<file path="config.mk">
export PLATFORM = ihp-sg13g2
export DESIGN_NAME = img_pixel_streamer
export DESIGN_NICKNAME = d
export VERILOG_FILES = /design/src/rtl/img_pixel_streamer.sv
export SDC_FILE = /design/constraint.sdc
export NUM_CORES = 1
export LEC_CHECK = 0
export ABC_AREA = 1
export BUFFER_PORTS_ARGS = -buffer_cell sg13g2_buf_4
export CAP_MARGIN = 20
export CORE_ASPECT_RATIO = 0.7
export CORE_MARGIN = 24
export CORE_UTILIZATION = 50
export CTS_CLUSTER_DIAMETER = 100
export CTS_CLUSTER_SIZE = 7
export DETAILED_ROUTE_END_ITERATION = 12
export PLACE_DENSITY = 0.73
export SLEW_MARGIN = 20
export SYNTH_ARGS = -nofsm -noshare
export SYNTH_HDL_FRONTEND = slang
export SYNTH_SLANG_ARGS = --single-unit
</file>
<file path="constraint.sdc">
create_clock -name clk -period 4.1 [get_ports clk]
set_clock_uncertainty 0.1 [all_clocks]
set_input_delay 0.205 -clock clk [delete_from_list [all_inputs] [get_ports clk]]
set_output_delay 0.205 -clock clk [all_outputs]
set_load 0.02 [all_outputs]
</file>
<file path="src/rtl/img_pixel_streamer.sv">
// Raster-order frame reader: streams a stored image out of a 1-cycle-latency frame RAM
// as valid/ready pixel beats with sof/eol/eof. Define IMG_STREAM_MIRROR_EN for horizontal mirroring.
module img_pixel_streamer #(
    parameter int IMG_W  = 64,
    parameter int IMG_H  = 64,
    parameter int ADDR_W = 12,
    parameter int PIX_W  = 8
) (
    input  logic              clk,
    input  logic              rst_n,
    input  logic              start,
    output logic              busy,
    output logic              done,
    output logic              mem_rd_en,
    output logic [ADDR_W-1:0] mem_addr,
    input  logic [PIX_W-1:0]  mem_rd_data,
    output logic [PIX_W-1:0]  pix_out,
    output logic              pix_valid,
    input  logic              pix_ready,
    output logic              sof,
    output logic              eol,
    output logic              eof
);

    localparam int COL_W = (IMG_W > 1) ? $clog2(IMG_W) : 1;
    localparam int ROW_W = (IMG_H > 1) ? $clog2(IMG_H) : 1;

    typedef enum logic [1:0] {S_IDLE, S_RUN, S_DRAIN, S_DONE} state_t;
    state_t state, state_nx;

    logic [COL_W-1:0]  col;
    logic [ROW_W-1:0]  row;
    logic              last_col, last_pix;
    logic [ADDR_W-1:0] rd_addr;

    // Two-entry skid buffer; flags packed as {sof, eol, eof}
    logic [PIX_W-1:0]  buf_pix [2];
    logic [2:0]        buf_flg [2];
    logic              wr_ptr, rd_ptr;
    logic [1:0]        count;
    logic              inflight;
    logic [2:0]        inflight_flg;
    logic              pop;
    logic [1:0]        occ;

    assign last_col = (col == COL_W'(IMG_W - 1));
    assign last_pix = last_col && (row == ROW_W'(IMG_H - 1));

    assign pix_valid = (count != 2'd0);
    assign pop       = pix_valid & pix_ready;
    // Entries held or arriving after this cycle's pop; a new read is allowed only below 2
    assign occ       = count + {1'b0, inflight} - {1'b0, pop};

    assign pix_out  = pix_valid ? buf_pix[rd_ptr] : '0;
    assign sof      = pix_valid & buf_flg[rd_ptr][2];
    assign eol      = pix_valid & buf_flg[rd_ptr][1];
    assign eof      = pix_valid & buf_flg[rd_ptr][0];
    assign mem_addr = mem_rd_en ? rd_addr : '0;

    always_ff @(posedge clk) begin
        if (!rst_n) state <= S_IDLE;
        else        state <= state_nx;
    end

    always_comb begin
        state_nx = state;
        case (state)
            S_IDLE:  if (start) state_nx = S_RUN;
            S_RUN:   if (mem_rd_en && last_pix) state_nx = S_DRAIN;
            S_DRAIN: if (occ == 2'd0) state_nx = S_DONE;
            S_DONE:  state_nx = S_IDLE;
            default: state_nx = S_IDLE;
        endcase
    end

    always_comb begin
        busy      = 1'b0;
        done      = 1'b0;
        mem_rd_en = 1'b0;
        case (state)
            S_RUN: begin
                busy      = 1'b1;
                mem_rd_en = (occ < 2'd2);
            end
            S_DRAIN: busy = 1'b1;
            S_DONE:  done = 1'b1;
            default: ;
        endcase
    end

`ifdef IMG_STREAM_MIRROR_EN
    logic [ADDR_W-1:0] line_base;
    logic [COL_W-1:0]  mir_col;

    assign rd_addr = line_base + ADDR_W'(mir_col);

    always_ff @(posedge clk) begin
        if (!rst_n || (state == S_IDLE && start)) begin
            line_base <= '0;
            mir_col   <= COL_W'(IMG_W - 1);
        end else if (mem_rd_en) begin
            if (last_col) begin
                line_base <= line_base + ADDR_W'(IMG_W);
                mir_col   <= COL_W'(IMG_W - 1);
            end else begin
                mir_col   <= mir_col - COL_W'(1);
            end
        end
    end
`else
    logic [ADDR_W-1:0] addr_q;

    assign rd_addr = addr_q;

    always_ff @(posedge clk) begin
        if (!rst_n || (state == S_IDLE && start)) addr_q <= '0;
        else if (mem_rd_en)                       addr_q <= addr_q + ADDR_W'(1);
    end
`endif

    // col/row track beat position in both builds, so flags never depend on address order
    always_ff @(posedge clk) begin
        if (!rst_n || (state == S_IDLE && start)) begin
            col <= '0;
            row <= '0;
        end else if (mem_rd_en) begin
            if (last_col) begin
                col <= '0;
                row <= row + ROW_W'(1);
            end else begin
                col <= col + COL_W'(1);
            end
        end
    end

    always_ff @(posedge clk) begin
        if (!rst_n) begin
            inflight     <= 1'b0;
            inflight_flg <= '0;
            wr_ptr       <= 1'b0;
            rd_ptr       <= 1'b0;
            count        <= '0;
            for (int unsigned i = 0; i < 2; i++) begin
                buf_pix[i] <= '0;
                buf_flg[i] <= '0;
            end
        end else begin
            inflight <= mem_rd_en;
            if (mem_rd_en)
                inflight_flg <= {(row == '0) && (col == '0), last_col, last_pix};
            if (inflight) begin
                buf_pix[wr_ptr] <= mem_rd_data;
                buf_flg[wr_ptr] <= inflight_flg;
                wr_ptr          <= ~wr_ptr;
            end
            if (pop)
                rd_ptr <= ~rd_ptr;
            count <= count + {1'b0, inflight} - {1'b0, pop};
        end
    end

endmodule

</file>
==> results of run 1 <==
==> cells in the mapped netlist (3+ instances only) <==
cell	count
nand4_1	4
inv_1	50
nand3_1	14
buf_1	9
nor2_1	37
xnor2_1	7
a21oi_1	34
nand2_1	69
dfrbpq_1	57
nor2b_1	9
nor2b_2	3
nand2_2	3
o21ai_1	37
nor3_1	15
nor2_2	4
==> worst register-to-register path: stages, from the launching register on <==
cell,delay (ps)
dfrbpq_1,210
inv_1,80
nand2_2,90
nand2_1,70
nand2_1,50
nand3_1,140
xnor2_1,210
nand2_2,140
buf_1,160
buf_1,170
nor2b_2,80
xnor2_1,100
nor2_1,40
==> power groups by stage <==
| stage | clock [mW] | sequential [mW] | combinational, mW |
|---|---|---|---|
| finish | 0.463 | 0.819 | 0.289 |
| global route | 0.499 | 0.822 | 0.322 |
| CTS | 0.474 | 0.819 | 0.291 |
| detailed placement | 0 | 0.827 | 0.282 |
| global placement | 0 | 0.825 | 0.276 |
| floorplan | 0 | 0.822 | 0.193 |
==> area by class of cell <==
| type | count | area (µm²) |
|---|---|---|
| inverter | 51 | 283 |
| clock inverter | 7 | 38.1 |
| tie | 57 | 414 |
| sequential | 57 | 2790 |
| multi-input combinational | 244 | 2120 |
| timing repair buffer | 64 | 822 |
| clock buffer | 17 | 392 |
| fill | 508 | 3360 |
==> kinds of logic after synthesis <==
logic type,after synthesis,synth area share
buffers and inverters,64,0.0760
and+or+nand+nor,165,0.255
other,1,0.00136
DFF,57,0.525
AOI/OAI and AO/OA,71,0.121
xor gates and xnor gates,8,0.0218
==> sequential cells by signal (all words and copies together) (netlist names), named ones only <==
signal,count
addr_q,12
inflight_flg,3
wr_ptr,1
buf_pix,16
inflight,1
count,2
row,6
state,2
buf_flg,6
col,6
rd_ptr,1
==> per-layer routing <==
| metal | share of wire | track usage |
|---|---|---|
| Metal4 | 0.027 | 0.000791 |
| Metal3 | 0.45 | 0.0956 |
| Metal5 | 0 | 0 |
| Metal2 | 0.52 | 0.139 |
==> through the flow <==
stage | hold slack (ps) | util
6_report | 50.5 | 0.671
5_1_grt | 57.0 | 0.671
4_1_cts | 30.7 | 0.671
3_5_place_dp | 188 | 0.615
3_3_place_gp | 176 | 0.615
2_1_floorplan | 162 | -
==> final timing paths <==
kind	startpoint	end	cells past startpoint
max reg2reg	count[1]$_SDFF_PN0_	addr_q[6]$_SDFFE_PP0P_	12
min reg2reg	rd_ptr$_SDFFE_PN0P_	rd_ptr$_SDFFE_PN0P_	1
min	start	state[0]$_SDFFE_PN0P_	4
max	count[1]$_SDFF_PN0_	mem_addr[7]	11
==> flow_metrics.env, run 1 <==
export IMPL_status="finished with violations"
export IMPL_violations="max-fanout violations"
export IMPL_grt_usage=0.0576
export IMPL_hold_path_class="primary input to flop"
export IMPL_worst_slack_ps=1890
export IMPL_finalHoldViolCount=0
export IMPL_grt_pass1_wl_um=15100
export IMPL_antenna_found_initial=0
export IMPL_synth_top_area_frac=0.525
export IMPL_final_cell_area_mm2=0.00686
export IMPL_pre_cts_ws_ps=2230
export IMPL_cts_tree="done"
export IMPL_overflow=0
export IMPL_ys_ff_latch=57
export IMPL_period_share=0.540
export IMPL_htree_levels=4
export IMPL_antenna_cells=0
export IMPL_yosysWarningCount=1
export IMPL_cts_sinks=57
export IMPL_core_area_mm2=0.0102
export IMPL_avgSynthCellArea_um2=14.5
export IMPL_cp_slowest_stage_delay_ps=210
export IMPL_layout_min_cycle_time_ps=2210
export IMPL_cts_setup_buffers=0
export IMPL_grt_max_degree=17
export IMPL_top_level_ports=39
export IMPL_power_total_mw=1.57
export IMPL_p_int_mw=1.20
export IMPL_worst_setup_path_end_kind="primary output"
export IMPL_arrival_ps=1910
export IMPL_leakagePower_nw=250
export IMPL_pwr_share_clk=0.295
export IMPL_drv_fanout=1
export IMPL_tapCellCount=0
export IMPL_required_ps=3800
export IMPL_routabilityCongestion=0.480
export IMPL_path_cells="inv_1 -> nand2_2 -> nand2_1 -> nand2_1 -> nand3_1 -> xnor2_1 -> nand2_2 -> buf_1 -> buf_1 -> nor2_1 -> buf_4"
export IMPL_rsz0062_at_grt="no"
export IMPL_cts_hold_buf=9
export IMPL_dieHeight_um=134
export IMPL_slew_viol_final=0
export IMPL_cts_made_buffers=17
export IMPL_cts_buffer_depth=2
export IMPL_max_freq_mhz=452
export IMPL_fin_nets=504
export IMPL_die_w_um=171
export IMPL_drc=0
export IMPL_power_frac_comb=0.184
export IMPL_instances_no_fill=497
export IMPL_cp_max_fo=8
export IMPL_dieArea_mm2=0.0230
export IMPL_wl_um=9390
export IMPL_cts_resized=0
export IMPL_dpl_instance_area_mm2=0.00628
export IMPL_viasPerCell=5.18
export IMPL_cpLargestDelayFamily="simple AND/OR/NAND/NOR gates"
export IMPL_worst_slew_pin_slew_ps=292
export IMPL_path_class="flop to primary output"
export IMPL_wl_metal3_um=4240
export IMPL_yosysSeqAreaShare=0.525
export IMPL_drive_gt1_frac=0.137
export IMPL_setup_tns_ps=0
export IMPL_r2r_slack_ps=2330
export IMPL_synthCells=366
export IMPL_yosysUniqueCellTypes=25
export IMPL_layout_common_cells="nand2_1 (69), inv_1 (57), dfrbpq_1 (57), tiehi (57), buf_4 (39)"
export IMPL_seqPwrFrac=0.521
export IMPL_synthFlopType="dfrbpq_1"
export IMPL_place_inst=464
export IMPL_place_hpwl_um=7190
export IMPL_start_util=0.521
export IMPL_p_sw_frac=0.236
export IMPL_core_rowCount=22
export IMPL_setup_viol=0
export IMPL_portBuffers=38
export IMPL_vias=2576
export IMPL_ant_nets=0
export IMPL_p_per_area_mw_per_mm2=229
export IMPL_worst_path_buf_inv=4
export IMPL_max_slew_margin=0.883
export IMPL_power_switching_mw=0.370
export IMPL_clockRootBuffer="buf_4"
export IMPL_drt_pass1_iter_count=4
export IMPL_drtIter0Drc=111
export IMPL_grt_pass1_vias=2612
export IMPL_ir_drop_v=0.00242
export IMPL_wire_per_inst_um=18.9
export IMPL_insertion_delay_ps=330
export IMPL_synthTopCellsByArea="dfrbpq_1 (52%), nand2_1 (9.4%), o21ai_1 (6.3%)"
export IMPL_clk_pin_slew_ps=30
export IMPL_wl_metal2_um=4900
export IMPL_maxCapViolations=0
export IMPL_syn_area_mm2=0.00532
export IMPL_critPathLaunchType="flop"
export IMPL_synth_top_area_cell="dfrbpq_1"
export IMPL_critPathSlowestCell="dfrbpq_1"
export IMPL_layout_commonest_cell="nand2_1"
export IMPL_dr_wl_metal4_um=249
export IMPL_layout_area_overhead_vs_synth_pct=28.9
No activity file was read; power rests on OpenSTA's default activity.
==> run 2, diff against run 1 <==
ABC_AREA = 0   (was 1)
PLACE_DENSITY = 0.75   (was 0.73)
clock period = 2 ns   (was 4.1 ns; I/O delays follow)
==> run 2 against run 1 <==
- the run still ends with max-fanout violations unresolved
- clock power rose by 110%
- sequential power rose by 93%
- worst setup slack got worse by 1600 ps
- largest power group unchanged
- first-iteration DRC count rose by 42%
- wire length rose by 13%
- global-route usage rose by 0.30 points
- sequential cell count did not move
==> flow_metrics.env, run 2 <==
export IMPL_fin_nets=516
export IMPL_period_share=0.873
export IMPL_path_cells="nor2b_2 -> a21oi_2 -> buf_1 -> and2_1 -> buf_1 -> and2_1 -> buf_4"
export IMPL_cp_max_fo=8
export IMPL_portBuffers=38
export IMPL_core_area_mm2=0.0112
export IMPL_cts_setup_buffers=0
export IMPL_core_rowCount=23
export IMPL_worst_setup_path_end_kind="primary output"
export IMPL_routabilityCongestion=0.480
export IMPL_synth_top_area_frac=0.476
export IMPL_largest_reg_flops=16
export IMPL_cts_tree="done"
export IMPL_cp_slowest_stage_delay_ps=210
export IMPL_dpl_instance_area_mm2=0.00672
export IMPL_critPathSlowestCell="dfrbpq_1"
export IMPL_reg2reg_depth=5
export IMPL_path_class="flop to primary output"
export IMPL_largest_register="buf_pix"
export IMPL_layout_area_overhead_vs_synth_pct=26.0
export IMPL_setup_tns_ps=0
export IMPL_die_w_um=177
export IMPL_clockRootBuffer="buf_4"
export IMPL_hold_path_class="flop to flop"
export IMPL_clk_pin_slew_ps=30
export IMPL_maxCapViolations=0
export IMPL_layout_common_cells="nor2_1 (57), dfrbpq_1 (57), tiehi (57)"
export IMPL_multi_input_area_mm2=0.00263
export IMPL_viasPerCell=5.44
export IMPL_start_util=0.522
export IMPL_grt_pass1_wl_um=17100
export IMPL_ir_drop_v=0.00440
export IMPL_avgSynthCellArea_um2=15.8
export IMPL_wire_per_inst_um=20.9
export IMPL_drive_gt1_frac=0.118
export IMPL_dieArea_mm2=0.0246
export IMPL_routed_top_layer="Metal4"
export IMPL_cts_buffer_depth=2
export IMPL_whs_path_depth=2
export IMPL_drtIter0Drc=158
export IMPL_insertion_delay_ps=330
export IMPL_status="finished with violations"
export IMPL_p_per_area_mw_per_mm2=363
export IMPL_top_level_ports=39
export IMPL_rsz0062_at_grt="no"
export IMPL_hold_end="buf_pix[1][2]$_SDFFCE_PN0P_"
export IMPL_tapCellCount=0
export IMPL_min_from="buf_pix[1][2]$_SDFFCE_PN0P_"
export IMPL_timing_rr_end="buf_pix[1][0]$_SDFFCE_PN0P_"
export IMPL_ys_ff_latch=57
export IMPL_r2r_slack_ps=520
export IMPL_vias=2767
export IMPL_drv_fanout=1
export IMPL_wl_um=10700
export IMPL_grt_usage=0.0606
export IMPL_wl_metal2_um=5660
export IMPL_finalHoldWorstSlack_ps=189
export IMPL_layout_min_cycle_time_ps=1750
export IMPL_yosysUniqueCellTypes=29
export IMPL_dr_wl_metal4_um=249
export IMPL_critPathLaunchType="flop"
export IMPL_leakagePower_nw=284
export IMPL_reg_top3="buf_pix: 16 flops, addr_q: 12 flops"
export IMPL_htree_levels=4
export IMPL_synthCells=371
export IMPL_arrival_ps=1550
export IMPL_antenna_cells=0
export IMPL_required_ps=1800
export IMPL_drc=0
export IMPL_regArea_mm2=0.00279
export IMPL_dieHeight_um=139
export IMPL_synth_top_area_cell="dfrbpq_1"
export IMPL_cts_made_buffers=17
export IMPL_grt_max_degree=17
export IMPL_final_cell_area_mm2=0.00738
export IMPL_place_inst=471
export IMPL_finalHoldViolCount=0
export IMPL_nFillCells=565
export IMPL_timing_rr_start="inflight$_SDFF_PN0_"
export IMPL_synthTopCellsByArea="dfrbpq_1 (48%), nor2_1 (7.1%), mux2_1 (6.8%)"
export IMPL_drt_pass1_iter_count=4
export IMPL_yosysSeqAreaShare=0.476
export IMPL_slew_viol_final=0
export IMPL_worst_slew_pin_slew_ps=352
export IMPL_overflow=0
export IMPL_max_slew_margin=0.860
export IMPL_antenna_found_initial=0
export IMPL_violations="max-fanout violations"
export IMPL_cts_resized=0
export IMPL_yosysWarningCount=1
export IMPL_place_hpwl_um=8000
export IMPL_ant_nets=0
export IMPL_wl_metal3_um=4740
export IMPL_grt_pass1_vias=2901
export IMPL_pre_cts_ws_ps=574
export IMPL_syn_area_mm2=0.00586
export IMPL_worst_slack_ps=253
export IMPL_setup_viol=0
export IMPL_cts_sinks=57
export IMPL_synthFlopType="dfrbpq_1"
export IMPL_synth_common_cells="dfrbpq_1 (57), nor2_1 (57), and2_1 (42), a21oi_1 (31), nand3_1 (24)"
export IMPL_instances_no_fill=509
export IMPL_max_freq_mhz=573
run 2: through the flow:
step	util	power (mW)
floorplan	-	1.68
global placement	0.599	1.72
detailed placement	0.599	1.73
CTS	0.658	2.70
global route	0.658	2.77
finish	0.658	2.68
run 2: critical path: cells and delay by family (launching register included):
| family | cells | cell delay, ps |
|---|---|---|
| buffers and inverters | 3 | 450 |
| DFF | 1 | 210 |
| AOI/OAI and AO/OA | 1 | 100 |
| and+or+nand+nor | 3 | 450 |
run 2: worst max-delay path by stage:
| stage | endpoint | from | slack (ps) |
|---|---|---|---|
| floorplan | addr_q[1]$_SDFFE_PP0P_ | inflight$_SDFF_PN0_ | 860 |
| global placement | buf_flg[1][1]$_SDFFCE_PN0P_ | inflight$_SDFF_PN0_ | 600 |
| detailed placement | buf_flg[1][1]$_SDFFCE_PN0P_ | inflight$_SDFF_PN0_ | 570 |
| CTS | mem_addr[1] | count[0]$_SDFF_PN0_ | 250 |
| global route | mem_addr[1] | count[0]$_SDFF_PN0_ | 110 |
| finish | mem_addr[1] | count[0]$_SDFF_PN0_ | 250 |
run 2: metal layers:
| metal | track usage | vias up |
|---|---|---|
| Metal5 | 0 | - |
| Metal4 | 0 | 0 |
| Metal3 | 0.102 | 56 |
| Metal2 | 0.145 | 1209 |
| Metal1 | - | 1502 |
run 2: power breakdown:
| group | switching, mW | total (mW) | internal (mW) |
|---|---|---|---|
| sequential | 0.00966 | 1.58 | 1.57 |
| combinational | 0.0879 | 0.149 | 0.0612 |
| clock | 0.340 | 0.952 | 0.611 |
| total | 0.438 | 2.68 | 2.24 |
run 2: cells by family (layout without fill, tap and decap cells):
| group | Yosys count | in the layout | share of synthesized area |
|---|---|---|---|
| compound gates | 55 | 55 | 0.0916 |
| flops | 57 | 57 | 0.476 |
| simple gates | 188 | 188 | 0.282 |
| buf+inv | 45 | 127 | 0.0734 |
| xor+xnor | 3 | 3 | 0.00743 |
| other cells | 1 | 57 | 0.00124 |
| mux | 22 | 22 | 0.0681 |
run 2: cell type report:
cell class | instances | share of cell area
Multi-Input combinational cell | 268 | 0.356
Inverter | 20 | 0.0147
Tie cell | 57 | 0.0560
Clock buffer | 17 | 0.0531
Clock inverter | 7 | 0.00516
Timing Repair Buffer | 83 | 0.136
Sequential cell | 57 | 0.378
run 2: repair_timing:
| action | in CTS | in global routing |
|---|---|---|
| setup endpoints to repair | 0 | 0 |
| hold endpoints to repair | 22 | 0 |
| hold buffers | 14 | 0 |
==> run 3, diff against run 2 <==
MAX_ROUTING_LAYER = Metal4   (was default)
==> run 3 against run 2 <==
- the run still ends with max-fanout violations unresolved
- highest routed layer unchanged
- non-clock buffer count stayed put
- sequential share of layout area did not move
- first-iteration DRC count is 11% lower
- critical path type unchanged
- fmax decreased by 0.70%
- sequential cell count did not move
- total power is essentially flat
==> flow_metrics.env, run 3 (synthesis results as in run 2) <==
export IMPL_rsz0062_at_grt="no"
export IMPL_drc=0
export IMPL_drv_fanout=1
export IMPL_whs_path_depth=2
export IMPL_layout_common_cells="nor2_1 (57), dfrbpq_1 (57), tiehi (57)"
export IMPL_drive_gt1_frac=0.118
export IMPL_dieArea_mm2=0.0246
export IMPL_routabilityCongestion=0.592
export IMPL_slew_viol_final=0
export IMPL_fin_nets=516
export IMPL_drtIter0Drc=140
export IMPL_arrival_ps=1560
export IMPL_setup_tns_ps=0
export IMPL_setup_viol=0
export IMPL_cts_made_buffers=17
export IMPL_reg_top3="buf_pix: 16 flops, addr_q: 12 flops"
export IMPL_wl_um=10700
export IMPL_regArea_mm2=0.00279
export IMPL_period_share=0.879
export IMPL_die_w_um=177
export IMPL_ant_nets=0
export IMPL_metal3_usage=0.102
export IMPL_finalHoldViolCount=0
export IMPL_top_level_ports=39
export IMPL_viasPerCell=5.47
export IMPL_multi_input_area_mm2=0.00263
export IMPL_max_freq_mhz=569
export IMPL_reg2reg_depth=5
export IMPL_leakagePower_nw=284
export IMPL_maxCapViolations=0
export IMPL_instances_no_fill=509
export IMPL_grt_pass1_wl_um=17200
export IMPL_core_rowCount=23
export IMPL_worst_setup_path_end_kind="primary output"
export IMPL_grt_pass1_vias=2932
export IMPL_timing_rr_end="buf_pix[1][0]$_SDFFCE_PN0P_"
export IMPL_r2r_slack_ps=530
export IMPL_timing_rr_start="inflight$_SDFF_PN0_"
export IMPL_place_hpwl_um=8000
export IMPL_layout_min_cycle_time_ps=1760
export IMPL_path_class="flop to primary output"
export IMPL_largest_reg_flops=16
export IMPL_cts_setup_buffers=0
export IMPL_ir_drop_v=0.00432
export IMPL_antenna_found_initial=0
export IMPL_dieHeight_um=139
export IMPL_drt_pass1_iter_count=4
export IMPL_largest_register="buf_pix"
export IMPL_grt_max_degree=17
export IMPL_critPathLaunchType="flop"
export IMPL_insertion_delay_ps=330
export IMPL_place_inst=471
export IMPL_vias=2784
export IMPL_nFillCells=565
export IMPL_wire_per_inst_um=21.0
export IMPL_hold_path_class="flop to flop"
export IMPL_antenna_cells=0
export IMPL_cts_sinks=57
export IMPL_htree_levels=4
export IMPL_cts_tree="done"
export IMPL_clk_pin_slew_ps=30
export IMPL_max_slew_margin=0.864
export IMPL_portBuffers=38
export IMPL_required_ps=1800
export IMPL_gr_max_usage_layer="Metal2"
export IMPL_use_metal4=0
export IMPL_worst_slew_pin_slew_ps=342
export IMPL_hold_end="buf_pix[1][2]$_SDFFCE_PN0P_"
export IMPL_grt_util_metal2=0.145
export IMPL_status="finished with violations"
export IMPL_layout_area_overhead_vs_synth_pct=26.0
export IMPL_clockRootBuffer="buf_4"
export IMPL_overflow=0
export IMPL_tapCellCount=0
export IMPL_grt_usage=0.0839
export IMPL_cts_buffer_depth=2
export IMPL_violations="max-fanout violations"
export IMPL_min_from="buf_pix[1][2]$_SDFFCE_PN0P_"
export IMPL_core_area_mm2=0.0112
export IMPL_cp_max_fo=8
export IMPL_p_per_area_mw_per_mm2=363
export IMPL_start_util=0.522
## run 3: cell counts in the layout (fill, tap and decap cells not counted)
No cell type changed its count.
## run 3: metrics by stage
step	hold slack (ps)	util	setup WS [ps]	power (mW)	instance area (µm²)
2_1_floorplan	103	-	860	1.68	6270
3_5_place_dp	184	0.599	574	1.73	6720
3_3_place_gp	176	0.599	604	1.72	6720
4_1_cts	193	0.658	248	2.70	7380
5_1_grt	211	0.658	110	2.77	7380
6_report	191	0.658	241	2.68	7380
## run 3: worst max-delay path by stage
stage,slack [ps],endpoint,depth (start not counted),from
floorplan,860,addr_q[1]$_SDFFE_PP0P_,6,inflight$_SDFF_PN0_
CTS,250,mem_addr[1],7,count[0]$_SDFF_PN0_
global route,110,mem_addr[1],7,count[0]$_SDFF_PN0_
finish,240,mem_addr[1],7,state[0]$_SDFFE_PN0P_
detailed placement,570,buf_flg[1][1]$_SDFFCE_PN0P_,6,inflight$_SDFF_PN0_
global placement,600,buf_flg[1][1]$_SDFFCE_PN0P_,6,inflight$_SDFF_PN0_
## run 3: cell type report
| type | instances | share of cell area |
|---|---|---|
| Multi-Input combinational cell | 268 | 0.356 |
| Tie cell | 57 | 0.0560 |
| Inverter | 20 | 0.0147 |
| Clock buffer | 17 | 0.0531 |
| Clock inverter | 7 | 0.00516 |
| Timing Repair Buffer | 83 | 0.136 |
| Sequential cell | 57 | 0.378 |
## run 3: repair_timing
| item | CTS | global route |
|---|---|---|
| hold buffers | 14 | 0 |
| resized for setup | 0 | 0 |
| hold endpoints to repair | 22 | 0 |
## run 3: where the power goes
group	total, mW	switching, mW	internal [mW]
clock	0.949	0.337	0.611
sequential	1.58	0.00970	1.57
combinational	0.150	0.0887	0.0612
total	2.68	0.436	2.24
## run 3: routing by layer
layer   wire length [µm]  share of wire
Metal3              4760           0.45
Metal4               153          0.014
Metal2              5750           0.54
Metal5                 0              0
## run 3: critical path, cell delays in order, from the launching register on
cell	delay (ps)
dfrbpq_1	240
nand2b_1	100
a21oi_2	110
buf_1	170
and2_1	210
buf_1	180
and2_1	120
buf_4	100
